`src/rtl/decode_pkg.sv`:
```
// Shared types and encodings for the instruction-decode stage.
// Opcode/funct values, ALU function selects, occupancy state and the
// decoded-word struct carried through the two-entry skid buffer.
package decode_pkg;

    // I-type opcodes (ibus[IW-1:IW-6])
    localparam logic [5:0] OP_RTYPE = 6'b000000;
    localparam logic [5:0] OP_XORI  = 6'b000001;
    localparam logic [5:0] OP_SUBI  = 6'b000010;
    localparam logic [5:0] OP_ADDI  = 6'b000011;
    localparam logic [5:0] OP_ORI   = 6'b001100;
    localparam logic [5:0] OP_ANDI  = 6'b001111;

    // R-type funct codes (ibus[5:0], valid only with OP_RTYPE)
    localparam logic [5:0] FN_XOR = 6'b000001;
    localparam logic [5:0] FN_SUB = 6'b000010;
    localparam logic [5:0] FN_ADD = 6'b000011;
    localparam logic [5:0] FN_OR  = 6'b000100;
    localparam logic [5:0] FN_AND = 6'b000111;

    // ALU function select encodings
    localparam logic [2:0] SID_XOR = 3'b000;
    localparam logic [2:0] SID_ADD = 3'b010;
    localparam logic [2:0] SID_SUB = 3'b011;
    localparam logic [2:0] SID_OR  = 3'b100;
    localparam logic [2:0] SID_AND = 3'b110;

    // Skid-buffer occupancy
    typedef enum logic [1:0] {
        OCC_EMPTY = 2'd0,
        OCC_ONE   = 2'd1,
        OCC_TWO   = 2'd2
    } occ_state_e;

    // Decoded word. imm_ext holds the raw 16-bit immediate; the stage
    // sign-extends it to DW at the output port so the stored entries do
    // not depend on the datapath width.
    typedef struct packed {
        logic        ill;
        logic        imm;
        logic [2:0]  sid;
        logic        cin;
        logic [15:0] imm_ext;
    } dec_word_t;

endpackage

```
`src/rtl/decode_stage_lut.sv`:
```
// opcode_decode_lut: purely combinational instruction-word to decoded-word
// lookup. Unknown opcodes, and R-type words with an unknown funct, come
// out as ILL with a neutral XOR/no-carry/register-operand encoding.
module opcode_decode_lut
    import decode_pkg::*;
#(
    parameter int IW = 32
) (
    input  logic [IW-1:0] ibus,
    output dec_word_t     dec
);

    logic [5:0] opcode;
    logic [5:0] funct;
    logic       unused_ibus_bits;

    assign opcode = ibus[IW-1:IW-6];
    assign funct  = ibus[5:0];

    // Register-number fields are not used by this stage.
    assign unused_ibus_bits = ^ibus[IW-7:16];

    // Decode opcode, and funct for R-type words
    always_comb begin
        dec         = '0;
        dec.imm_ext = ibus[15:0];
        case (opcode)
            OP_ADDI: begin dec.sid = SID_ADD; dec.imm = 1'b1; end
            OP_SUBI: begin dec.sid = SID_SUB; dec.cin = 1'b1; dec.imm = 1'b1; end
            OP_XORI: begin dec.sid = SID_XOR; dec.imm = 1'b1; end
            OP_ANDI: begin dec.sid = SID_AND; dec.imm = 1'b1; end
            OP_ORI:  begin dec.sid = SID_OR;  dec.imm = 1'b1; end
            OP_RTYPE: begin
                case (funct)
                    FN_ADD:  dec.sid = SID_ADD;
                    FN_SUB:  begin dec.sid = SID_SUB; dec.cin = 1'b1; end
                    FN_XOR:  dec.sid = SID_XOR;
                    FN_AND:  dec.sid = SID_AND;
                    FN_OR:   dec.sid = SID_OR;
                    default: dec.ill = 1'b1;
                endcase
            end
            default: dec.ill = 1'b1;
        endcase
    end

endmodule

```
`src/rtl/decode_stage.sv`:
```
// decode_stage: registered decode stage with a two-entry skid buffer.
// Words are decoded at the input, so both the output register and the
// skid entry hold decoded words. in_ready is a flop, so out_ready never
// reaches in_ready combinationally.
// Optional feature: define DECODE_ILL_CNT_EN to add the saturating
// illegal-instruction counter and its ill_count port.
module decode_stage
    import decode_pkg::*;
#(
    parameter int IW = 32,
    parameter int DW = 32
`ifdef DECODE_ILL_CNT_EN
    ,
    parameter int CNT_W = 8
`endif
) (
    input  logic          clk,
    input  logic          rst_n,
    input  logic          flush,
    input  logic          in_valid,
    output logic          in_ready,
    input  logic [IW-1:0] ibus,
    output logic          out_valid,
    input  logic          out_ready,
    output logic          ImmID,
    output logic [2:0]    SID,
    output logic          CinID,
    output logic          ILL,
    output logic [DW-1:0] imm_ext
`ifdef DECODE_ILL_CNT_EN
    ,
    output logic [CNT_W-1:0] ill_count
`endif
);

    dec_word_t  dec_in;
    dec_word_t  out_q, out_d;
    dec_word_t  skid_q, skid_d;
    occ_state_e state_q, state_d;
    logic       in_ready_q;
    logic       accept;
    logic       pop;

    opcode_decode_lut #(.IW(IW)) u_lut (
        .ibus (ibus),
        .dec  (dec_in)
    );

    assign accept    = in_valid & in_ready_q;
    assign out_valid = (state_q != OCC_EMPTY);
    assign pop       = out_valid & out_ready;
    assign in_ready  = in_ready_q;

    // Occupancy next-state and entry loads; flush wins over pop and accept
    always_comb begin
        state_d = state_q;
        out_d   = out_q;
        skid_d  = skid_q;
        if (flush) begin
            state_d = OCC_EMPTY;
        end else begin
            case (state_q)
                OCC_EMPTY: begin
                    if (accept) begin
                        state_d = OCC_ONE;
                        out_d   = dec_in;
                    end
                end
                OCC_ONE: begin
                    if (accept && pop) begin
                        out_d = dec_in;
                    end else if (accept) begin
                        state_d = OCC_TWO;
                        skid_d  = dec_in;
                    end else if (pop) begin
                        state_d = OCC_EMPTY;
                    end
                end
                OCC_TWO: begin
                    if (pop) begin
                        state_d = OCC_ONE;
                        out_d   = skid_q;
                    end
                end
                default: state_d = OCC_EMPTY;
            endcase
        end
    end

    // State, entries and the registered ready
    always_ff @(posedge clk or negedge rst_n) begin
        if (!rst_n) begin
            state_q    <= OCC_EMPTY;
            in_ready_q <= 1'b1;
            out_q      <= '0;
            skid_q     <= '0;
        end else begin
            state_q    <= state_d;
            in_ready_q <= (state_d != OCC_TWO);
            out_q      <= out_d;
            skid_q     <= skid_d;
        end
    end

    assign ImmID = out_q.imm;
    assign SID   = out_q.sid;
    assign CinID = out_q.cin;
    assign ILL   = out_q.ill;

    generate
        if (DW > 16) begin : g_sext
            assign imm_ext = {{(DW-16){out_q.imm_ext[15]}}, out_q.imm_ext};
        end else begin : g_noext
            assign imm_ext = out_q.imm_ext;
        end
    endgenerate

`ifdef DECODE_ILL_CNT_EN
    logic [CNT_W-1:0] ill_cnt_q;

    // Saturating count of illegal words taken over the handshake; a flush
    // does not undo the handshake, so it neither clears nor skips a count
    always_ff @(posedge clk or negedge rst_n) begin
        if (!rst_n) begin
            ill_cnt_q <= '0;
        end else if (accept && dec_in.ill && (ill_cnt_q != '1)) begin
            ill_cnt_q <= ill_cnt_q + CNT_W'(1);
        end
    end

    assign ill_count = ill_cnt_q;
`endif

endmodule
```
`config.mk`:
```
export PLATFORM = ihp-sg13g2
export DESIGN_NAME = decode_stage
export DESIGN_NICKNAME = d
export VERILOG_FILES = /design/src/rtl/decode_pkg.sv /design/src/rtl/decode_stage_lut.sv /design/src/rtl/decode_stage.sv
export SDC_FILE = /design/constraint.sdc
export NUM_CORES = 1
export LEC_CHECK = 0
export ABC_AREA = 1
export CAP_MARGIN = 20
export CORE_MARGIN = 30
export CORE_UTILIZATION = 60
export DETAILED_ROUTE_END_ITERATION = 12
export DONT_BUFFER_PORTS = 1
export PLACE_DENSITY_LB_ADDON = 0.05
export SLEW_MARGIN = 20
export SYNTH_ARGS = -nofsm -noshare
export SYNTH_HDL_FRONTEND = slang
export SYNTH_SLANG_ARGS = --single-unit
```
`constraint.sdc`:
```
create_clock -name clk -period 1.2 [get_ports clk]
set_input_delay 0.24 -clock clk [delete_from_list [all_inputs] [get_ports clk]]
set_output_delay 0.24 -clock clk [all_outputs]
set_load 0.05 [all_outputs]
```
==> impl_metrics.yaml, run 1 <==
synth:
  synth_area_um2: 4170
  syn_nets: 321
  synthDistinctLibCells: 24
  synth_simple_gate_area_frac: 0.218
  synth-xor-area-share: 0.00348
  synth_area_leader_cell: "dfrbpq_1"
  synth_area_per_cell_um2: 14.7
  synth_comb_area_leader: "simple AND/OR/NAND/NOR gates"
  yosys-top-cells-area: "dfrbpq_1, nand2_1, o21ai_1, nor2_1, a21oi_1"
  yosys_warnings: 1
  synth_common_cells: "nand2_1, dfrbpq_1, o21ai_1"
  synth.most_common_cell: "nand2_1"
  synth_seq_cells: 45
  synth-compound-area-share: 0.147
  synth_mux_area_frac: 0.00435
  ys.flop_type: "dfrbpq_1"
  yosysSeqAreaShare: 0.528
  netlist_instances: 284
  yosys.area.top_type_share: 0.528
drt:
  ant_nets: 0
  wl_metal4_um: 95
  route.detailed.drc: 0
  metal2_length_um: 3860
  wire_per_inst_um: 24.2
  viasPerCell: 5.85
  wl_metal3_um: 3170
  dr.pass1.iters: 4
  vias: 1725
  drt_iter0_markers: 90
  wl_um: 7130
layout:
  post-route-cell-area_um2: 4380
  area_delta_synth_final_pct: 4.82
  n_antenna_cell: 0
  nNetsFinal: 331
  drive_gt1_frac: 0.112
worst_setup_path:
  slowest_stage: "dfrbpq_1"
  path_class: "flip-flop to flip-flop"
  r2r_end: "SID[1]"
  critPathMaxFanout: 8
  reg2reg_slack_ns: 0.14
  critical_path.top_delay_family: "simple AND/OR/NAND/NOR gates"
  start_kind: "flip-flop"
  critPathBufInv: 3
  crit_arrival_ns: 1.17
  critPathMaxStageDelay_ns: 0.20
  timing.rr.start: "state_q[0]"
  ff2ff_path_depth: 8
  crit_chain: "inv_2 > nor2_1 > nor3_2 > nand2_2 > buf_1 > buf_1 > nand2_1 > nand2_1"
  required_ns: 1.31
  end_kind: "flip-flop"
pwr:
  power_density_nw_per_um2: 863
  p_leak_nw: 177
  ir_drop_mv: 5.38
  finalPower_w: 0.00378
floorplanning:
  die_w_um: 143
  rows: 22
  tap_cells: 0
  pin_count: 77
  core_area_um2: 6910
  fp.dieArea_um2: 20600
  die_y_um: 143
  initial_core_util: 0.605
hold_path:
  min_delay_path_depth: 1
  hold_path_end: "state_q[0]"
  worstHoldPathType: "input port to flip-flop"
  worstHoldStart: "flush"
global_route:
  first_global_vias: 1742
  grt_max_degree: 46
  antenna_found_initial: 0
  gr-total-overflow: 0
  grt_pass1_wl_um: 11100
  grt_use_total: 0.0491
placement:
  gp_congestion: 0.511
  io_buffers: 0
  hpwl_um: 5620
  preCtsSetupSlack_ns: 0.143
  place_area_um2: 4230
sta:
  fmax_ghz: 0.943
  setup_violations: 0
  skew_ns: 0.00330
  worst_slack_ns: 0.139
  slew_violations: 0
  worstMarginPinSlew_ns: 0.309
  rsz0062_at_grt: "false"
  max-slew-margin-rel: 0.877
  whs_ns: 0.0641
  period_share: 0.884
  finalSetupTns_ns: 0
  period_minus_slack_ns: 1.06
  drv_fanout: 0
  hold_viol: 0
run_status:
  status: "finished clean"
clock_tree:
  cts_resized: 0
  root_buffer: "buf_4"
  cts.clk_slew.worst_paths_ns: 0.04
  cts_inserted_buffers: 9
  clock-sinks: 45
  clk_latency_ns: 0.22
  cts_tree: "done"
  htreeDepth: 3
  postCtsHoldBufs: 0
  post_cts.repair.setup_buffers: 0
  clockBufferDepth: 2
job:
  max_cap_viol_count: 0
[sequential cells by signal, indices dropped and copies added, names as in the netlist]
name,flops
skid_q,21
imm_ext,16
SID,3
state_q,2
ILL,1
ImmID,1
in_ready,1
[cells by family after synthesis]
family                 Yosys count
XOR/XNOR                         1
AO/OA/AOI/OAI                   65
flip-flops                      45
multiplexers                     1
buffers and inverters           56
AND/OR/NAND/NOR                116
[worst reg2reg max path: stages, from the launching register on]
cell      delay, ns
dfrbpq_1       0.20
inv_2          0.05
nor2_1         0.14
nor3_2         0.07
nand2_2        0.06
buf_1          0.18
buf_1          0.13
nand2_1        0.05
nand2_1        0.05
[stage by stage]
stage	util	cells
floorplan	-	284
finish	0.634	295
global placement	0.612	283
detailed placement	0.612	283
global route	0.634	295
CTS	0.634	295
[placed cells by master, fill, tap and decap left out, types with 3 or more instances in the layout]
| cell type | synthesis | layout |
|---|---|---|
| inv_1 | 25 | 28 |
| nor2_1 | 33 | 33 |
| buf_8 | 1 | 3 |
| buf_2 | 5 | 3 |
| buf_4 | 4 | 12 |
| nor2_2 | 3 | 3 |
| dfrbpq_1 | 45 | 44 |
| o21ai_1 | 37 | 37 |
| buf_1 | 19 | 18 |
| nand3_1 | 5 | 5 |
| a21oi_1 | 23 | 23 |
| a21oi_2 | 3 | 3 |
| nand2_1 | 66 | 66 |
[how the worst max path moves through the flow]
stage           startpoint     endpoint  slack [ns]  depth (start not counted)
2_1_floorplan  imm_ext[15]  imm_ext[16]        0.28                          1
3_3_place_gp     out_ready       SID[1]        0.18                          7
3_5_place_dp    state_q[0]    skid_q[2]        0.14                          6
4_1_cts         state_q[0]    skid_q[2]        0.13                          6
5_1_grt         state_q[0]    skid_q[2]        0.05                          6
6_report        state_q[0]       SID[1]        0.14                          8
[per-layer routing]
metal	vias to the layer above	share of wire	track usage
Metal4	0	0.013	0
Metal2	764	0.54	0.127
Metal5	-	0	0
Metal1	946	-	-
Metal3	15	0.45	0.0755
[report_power, final]
group	switching, W	total [W]	internal (W)
Combinational	0.000337	0.000488	0.000150
Sequential	0.000304	0.00269	0.00239
Clock	0.000311	0.000594	0.000283
[layout make-up]
| cell class | instances | area [um2] |
|---|---|---|
| Fill cell | 368 | 2530 |
| Timing Repair Buffer | 28 | 318 |
| Multi-Input combinational cell | 183 | 1550 |
| Inverter | 27 | 151 |
| Sequential cell | 45 | 2210 |
| Clock buffer | 9 | 131 |
| Clock inverter | 3 | 16.3 |
(Power assumes the default switching activity.)
==> run 2, diff against run 1 <==
- SYNTH_HIERARCHICAL: not set -> 1
==> run 2 against run 1 <==
Compared with the run above: synthesized area increased by 15%; count of clock-buffer cells in the layout unchanged; sequential power increased by 3%; highest routed layer unchanged; non-clock buffer count increased by 10; global-route usage increased by 0.63 points; critical endpoint is now imm_ext[5]; first-iteration DRC count increased by 72%; worst setup slack improved by 0.0033 ns; sequential share of layout area decreased by 3.7 points; combinational power increased by 10%; fmax increased by 0.31%; register-to-register slack about the same; largest cell class unchanged.
==> impl_metrics.yaml, run 2 <==
clock_tree:
  cts_tree: "done"
  clock-sinks: 47
  cts_inserted_buffers: 9
  postCtsHoldBufs: 0
  root_buffer: "buf_4"
  cts.clk_slew.worst_paths_ns: 0.05
  post_cts.repair.setup_buffers: 0
  clockBufferDepth: 2
  cts_resized: 0
  htreeDepth: 3
  clk_latency_ns: 0.23
synth:
  ys.flop_type: "dfrbpq_1"
  yosys-top-cells-area: "dfrbpq_1, nand2_1, nand3_1, buf_1, inv_1"
  synth_area_per_cell_um2: 13.2
  yosys.area.top_type_share: 0.478
  synth_area_leader_cell: "dfrbpq_1"
  yosys_warnings: 4
  synth_common_cells: "nand2_1, nand3_1, dfrbpq_1"
  synth.most_common_cell: "nand2_1"
  netlist_instances: 364
  synth_seq_cells: 47
  yosysSeqAreaShare: 0.478
  synth_area_um2: 4820
  synthDistinctLibCells: 22
  syn_nets: 401
pwr:
  p_clk_frac: 0.153
  p_leak_nw: 195
  p_sw_frac: 0.250
  internal_power_w: 0.00292
  combPwrFrac: 0.138
  pwr-share-seq: 0.709
  p_switching_w: 0.000971
  power_density_nw_per_um2: 788
  ir_drop_mv: 6.81
  finalPower_w: 0.00389
worst_setup_path:
  path_class: "flip-flop to flip-flop"
  reg2reg_slack_ns: 0.14
  critPathMaxFanout: 8
  crit_start: "state_q[1]"
  ff2ff_path_depth: 6
  endpoint: "imm_ext[5]"
  r2r_end: "imm_ext[5]"
  timing.rr.start: "state_q[1]"
  required_ns: 1.31
  end_kind: "flip-flop"
  start_kind: "flip-flop"
  crit_arrival_ns: 1.17
run_status:
  status: "finished clean"
layout:
  top_register: "skid_q"
  final_common_cell: "nand2_1"
  regArea_um2: 2300
  drive_gt1_frac: 0.0917
  nNetsFinal: 398
  multi_input_area_um2: 2030
  n_antenna_cell: 0
  final.fill_count: 426
  largest_register_ffs: 22
  instances_no_fill: 360
  area_delta_synth_final_pct: 2.41
  final_cell_mix: "nand2_1, nand3_1, dfrbpq_1"
floorplanning:
  die_y_um: 150
  tap_cells: 0
  rows: 23
  fp.dieArea_um2: 22400
  pin_count: 77
  core_area_um2: 7760
  initial_core_util: 0.621
  die_w_um: 150
hold_path:
  worstHoldPathType: "input port to flip-flop"
global_route:
  grt_use_total: 0.0554
  gr-total-overflow: 0
  grt_pass1_wl_um: 13500
  grt_max_degree: 48
  antenna_found_initial: 0
  first_global_vias: 2100
job:
  max_cap_viol_count: 0
sta:
  worstMarginPinSlew_ns: 0.246
  rsz0062_at_grt: "false"
  finalSetupTns_ns: 0
  fmax_ghz: 0.946
  period_minus_slack_ns: 1.06
  slew_violations: 0
  drv_fanout: 0
  worst_slack_ns: 0.143
  period_share: 0.881
  setup_violations: 0
  whs_ns: 0.0585
  max-slew-margin-rel: 0.902
  skew_ns: 0.00500
  hold_viol: 0
placement:
  gp_congestion: 0.537
  io_buffers: 0
  hpwl_um: 7020
  preCtsSetupSlack_ns: 0.100
  dp.cells: 350
drt:
  ant_nets: 0
  route.detailed.drc: 0
  drt_iter0_markers: 155
  wl_um: 8750
  viasPerCell: 5.68
  wire_per_inst_um: 24.3
  dr.pass1.iters: 4
  vias: 2043
-- run 2: changes by cell type in the layout (fill, tap and decap cells not counted), sizes merged, moves of 10 or more --
cell,before,now
a21oi,26,5
nor2,36,11
nand2,68,154
inv,30,15
o21ai,37,3
nand3,5,70
buf,37,47
-- run 2: cells by family (layout without fill, tap and decap cells) --
logic type                Yosys count  count (layout)  synth area share
AOI/OAI and AO/OA                   8               8            0.0162
xor gates and xnor gates            1               1           0.00301
buffers and inverters              66              62             0.101
DFF                                47              47             0.478
and+or+nand+nor                   242             242             0.402
-- run 2: metrics by stage --
step | utilization | cell area [um2]
floorplan | - | 4820
global placement | 0.618 | 4800
detailed placement | 0.618 | 4800
CTS | 0.636 | 4940
global route | 0.636 | 4940
finish | 0.636 | 4940
-- run 2: critical path, cell delays in order (launching register included) --
cell and delay (ns):
dfrbpq_1 0.22, buf_1 0.15, a21oi_2 0.17, nand2_1 0.14, buf_1 0.16, nand2_1 0.05
nand2_1 0.05
-- run 2: how the worst min path moves through the flow --
stage	to	slack, ns	startpoint	cells past startpoint
2_1_floorplan	skid_q[11]	0.27	skid_q[11]	2
3_3_place_gp	skid_q[15]	0.27	skid_q[15]	2
3_5_place_dp	skid_q[15]	0.28	skid_q[15]	2
4_1_cts	state_q[0]	0.05	flush	1
5_1_grt	state_q[0]	0.03	flush	1
6_report	state_q[0]	0.06	flush	1
-- run 2: final cells by class --
cell class | instances | area share
multi-input combinational | 251 | 0.411
clock inverter | 1 | 0.00110
timing repair buffer | 38 | 0.0772
sequential | 47 | 0.467
clock buffer | 9 | 0.0265
inverter | 14 | 0.0173
-- run 2: power groups by stage --
stage / registers, W / clock network (W) / logic, W
final: 0.00276 / 0.000597 / 0.000538
after global routing: 0.00278 / 0.000674 / 0.000595
after CTS: 0.00277 / 0.000617 / 0.000542
after detailed placement: 0.00279 / 0 / 0.000541
after global placement: 0.00279 / 0 / 0.000530
after floorplan: 0.00276 / 0 / 0.000452
-- run 2: routing by layer --
layer	vias up	GRT usage	wire, um
Metal1	1158	-	-
Metal2	857	0.127	4220
Metal3	28	0.0973	4390
Metal4	0	0	136
Metal5	-	0	0
==> run 3, diff against run 2 <==
--- a/config.mk
+++ b/config.mk
@@ -6,5 +6,4 @@
 export NUM_CORES = 1
 export LEC_CHECK = 0
-export ABC_AREA = 1
 export CAP_MARGIN = 20
 export CORE_MARGIN = 30
==> constraint.sdc (replaced) <==
create_clock -name clk -period 1.2 [get_ports clk]
set_input_delay 0.24 -clock clk [delete_from_list [all_inputs] [get_ports clk]]
set_output_delay 0.24 -clock clk [all_outputs]
set_load 0.01 [all_outputs]
==> run 3 against run 2 <==
Compared with the run above: sequential power shrank 4%; synthesized area shrank 9.6%; routed wire length shrank 19%; register-to-register slack lost 0.03 ns; highest routed layer unchanged.
==> impl_metrics.yaml, run 3 <==
pwr:
  p_clk_frac: 0.164
  p_leak_nw: 197
  power_density_nw_per_um2: 829
  p_switching_w: 0.000595
  pwr-share-seq: 0.736
  combPwrFrac: 0.100
  internal_power_w: 0.00302
  p_sw_frac: 0.165
  ir_drop_mv: 5.34
floorplanning:
  pin_count: 77
  rows: 22
  fp.dieArea_um2: 21100
  die_w_um: 145
  die_y_um: 145
  initial_core_util: 0.617
  tap_cells: 0
  core_area_um2: 7070
synth:
  syn_nets: 235
  netlist_instances: 198
  synth_area_um2: 4360
  synth_area_leader_cell: "dfrbpq_1"
  synth_common_cells: "mux2_1, dfrbpq_1, buf_1"
  yosys.area.top_type_share: 0.529
  synth.most_common_cell: "mux2_1"
  ys.flop_type: "dfrbpq_1"
  synth_seq_cells: 47
  yosysSeqAreaShare: 0.529
  yosys_warnings: 4
  yosys-top-cells-area: "dfrbpq_1, mux2_1, buf_1, buf_8, a21oi_2"
  synthDistinctLibCells: 25
  synth_area_per_cell_um2: 22.0
sta:
  rsz0062_at_grt: "false"
  worstMarginPinSlew_ns: 0.345
  max-slew-margin-rel: 0.863
  period_minus_slack_ns: 1.09
  fmax_ghz: 0.920
  finalSetupTns_ns: 0
  drv_fanout: 0
  slew_violations: 0
  period_share: 0.906
  setup_violations: 0
  worst_slack_ns: 0.113
  skew_ns: 0.00505
  hold_viol: 0
global_route:
  grt_pass1_wl_um: 10700
  first_global_vias: 1416
  grt_use_total: 0.0460
  grt_max_degree: 48
  antenna_found_initial: 0
  gr-total-overflow: 0
drt:
  viasPerCell: 6.83
  wl_um: 7050
  wire_per_inst_um: 37.3
  dr.pass1.iters: 4
  ant_nets: 0
  route.detailed.drc: 0
  vias: 1290
  drt_iter0_markers: 131
clock_tree:
  clock-sinks: 47
  cts.clk_slew.worst_paths_ns: 0.04
  root_buffer: "buf_4"
  clk_latency_ns: 0.23
  cts_resized: 0
  clockBufferDepth: 2
  post_cts.repair.setup_buffers: 0
  htreeDepth: 3
  cts_tree: "done"
  cts_inserted_buffers: 9
  postCtsHoldBufs: 0
job:
  max_cap_viol_count: 0
worst_setup_path:
  crit_arrival_ns: 1.20
  start_kind: "flip-flop"
  required_ns: 1.31
  critPathMaxStageDelay_ns: 0.22
  crit_chain: "nand2b_2 > buf_1 > nor4_2 > buf_4 > buf_2 > mux2_1"
  end_kind: "flip-flop"
  path_class: "flip-flop to flip-flop"
  slowest_stage: "dfrbpq_1"
  critPathMaxFanout: 8
placement:
  io_buffers: 0
  hpwl_um: 5550
  preCtsSetupSlack_ns: 0.0326
  gp_congestion: 0.523
hold_path:
  worstHoldPathType: "input port to flip-flop"
layout:
  final.fill_count: 337
  fin_util: 0.616
  drive_gt1_frac: 0.175
  multi_input_area_um2: 1670
  regArea_um2: 2300
  nNetsFinal: 227
  n_antenna_cell: 0
  largest_register_ffs: 22
  top_register: "skid_q"
  final_cell_mix: "mux2_1, dfrbpq_1, buf_1"
  area_delta_synth_final_pct: -0.0416
  final_common_cell: "mux2_1"
run_status:
  status: "finished clean"
==> run 3: changes by cell type after synthesis, sizes merged, moves of 2 or more <==
cell and delta:
nor2 -7, nand2b +4, inv -9, nand3 -66
a21oi +2, buf -12, nand2 -153, xnor2 +3
nor3 +2, mux2 +66
==> run 3: metal layers <==
layer / wire (um) / share of wire / track usage
Metal2: 3890 / 0.55 / 0.117
Metal3: 3050 / 0.43 / 0.0722
Metal4: 110 / 0.016 / 0
Metal5: 0 / 0 / 0
==> run 3: critical path, delay by kind of cell (launching register included) <==
family / cells / cell delay, ns
buf+inv: 3 / 0.40
flops: 1 / 0.22
simple gates: 2 / 0.18
mux: 1 / 0.17
==> run 3: area by class of cell <==
class | count | area share
clock buffer | 9 | 0.0300
clock inverter | 1 | 0.00125
timing repair buffer | 21 | 0.0508
sequential | 47 | 0.529
multi-input combinational | 106 | 0.383
inverter | 5 | 0.00625
==> run 3: final timing paths <==
check,end,startpoint,cells after the start,slack [ns]
min reg2reg,skid_q[18],skid_q[18],1,0.32
max in group asynchronous,skid_q[15],rst_n,0,1.05
min in group asynchronous,imm_ext[14],rst_n,0,0.12
max,skid_q[6],state_q[0],6,0.11
max reg2reg,skid_q[6],state_q[0],6,0.11
min,state_q[0],flush,1,0.07
==> run 3: cell families after synthesis <==
group	after synthesis	synth area share
multiplexers	66	0.276
flip-flops	47	0.529
buffers and inverters	45	0.0887
AND/OR/NAND/NOR	27	0.0683
AO/OA/AOI/OAI	9	0.0250
XOR/XNOR	4	0.0133
==> run 3: per-stage QoR <==
stage | instance area, um2 | cells | hold slack (ns) | total power [W]
2_1_floorplan | 4360 | 198 | 0.293 | 0.00300
3_3_place_gp | 4170 | 175 | 0.297 | 0.00303
4_1_cts | 4310 | 185 | 0.0631 | 0.00364
3_5_place_dp | 4170 | 175 | 0.305 | 0.00305
5_1_grt | 4350 | 189 | 0.0510 | 0.00375
6_report | 4350 | 189 | 0.0720 | 0.00361
==> run 3: power groups by stage <==
| stage | combinational, W | clock, W | sequential [W] |
|---|---|---|---|
| floorplan | 0.000357 | 0 | 0.00264 |
| global placement | 0.000344 | 0 | 0.00268 |
| detailed placement | 0.000357 | 0 | 0.00269 |
| CTS | 0.000357 | 0.000613 | 0.00267 |
| global route | 0.000391 | 0.000667 | 0.00269 |
| finish | 0.000360 | 0.000592 | 0.00266 |
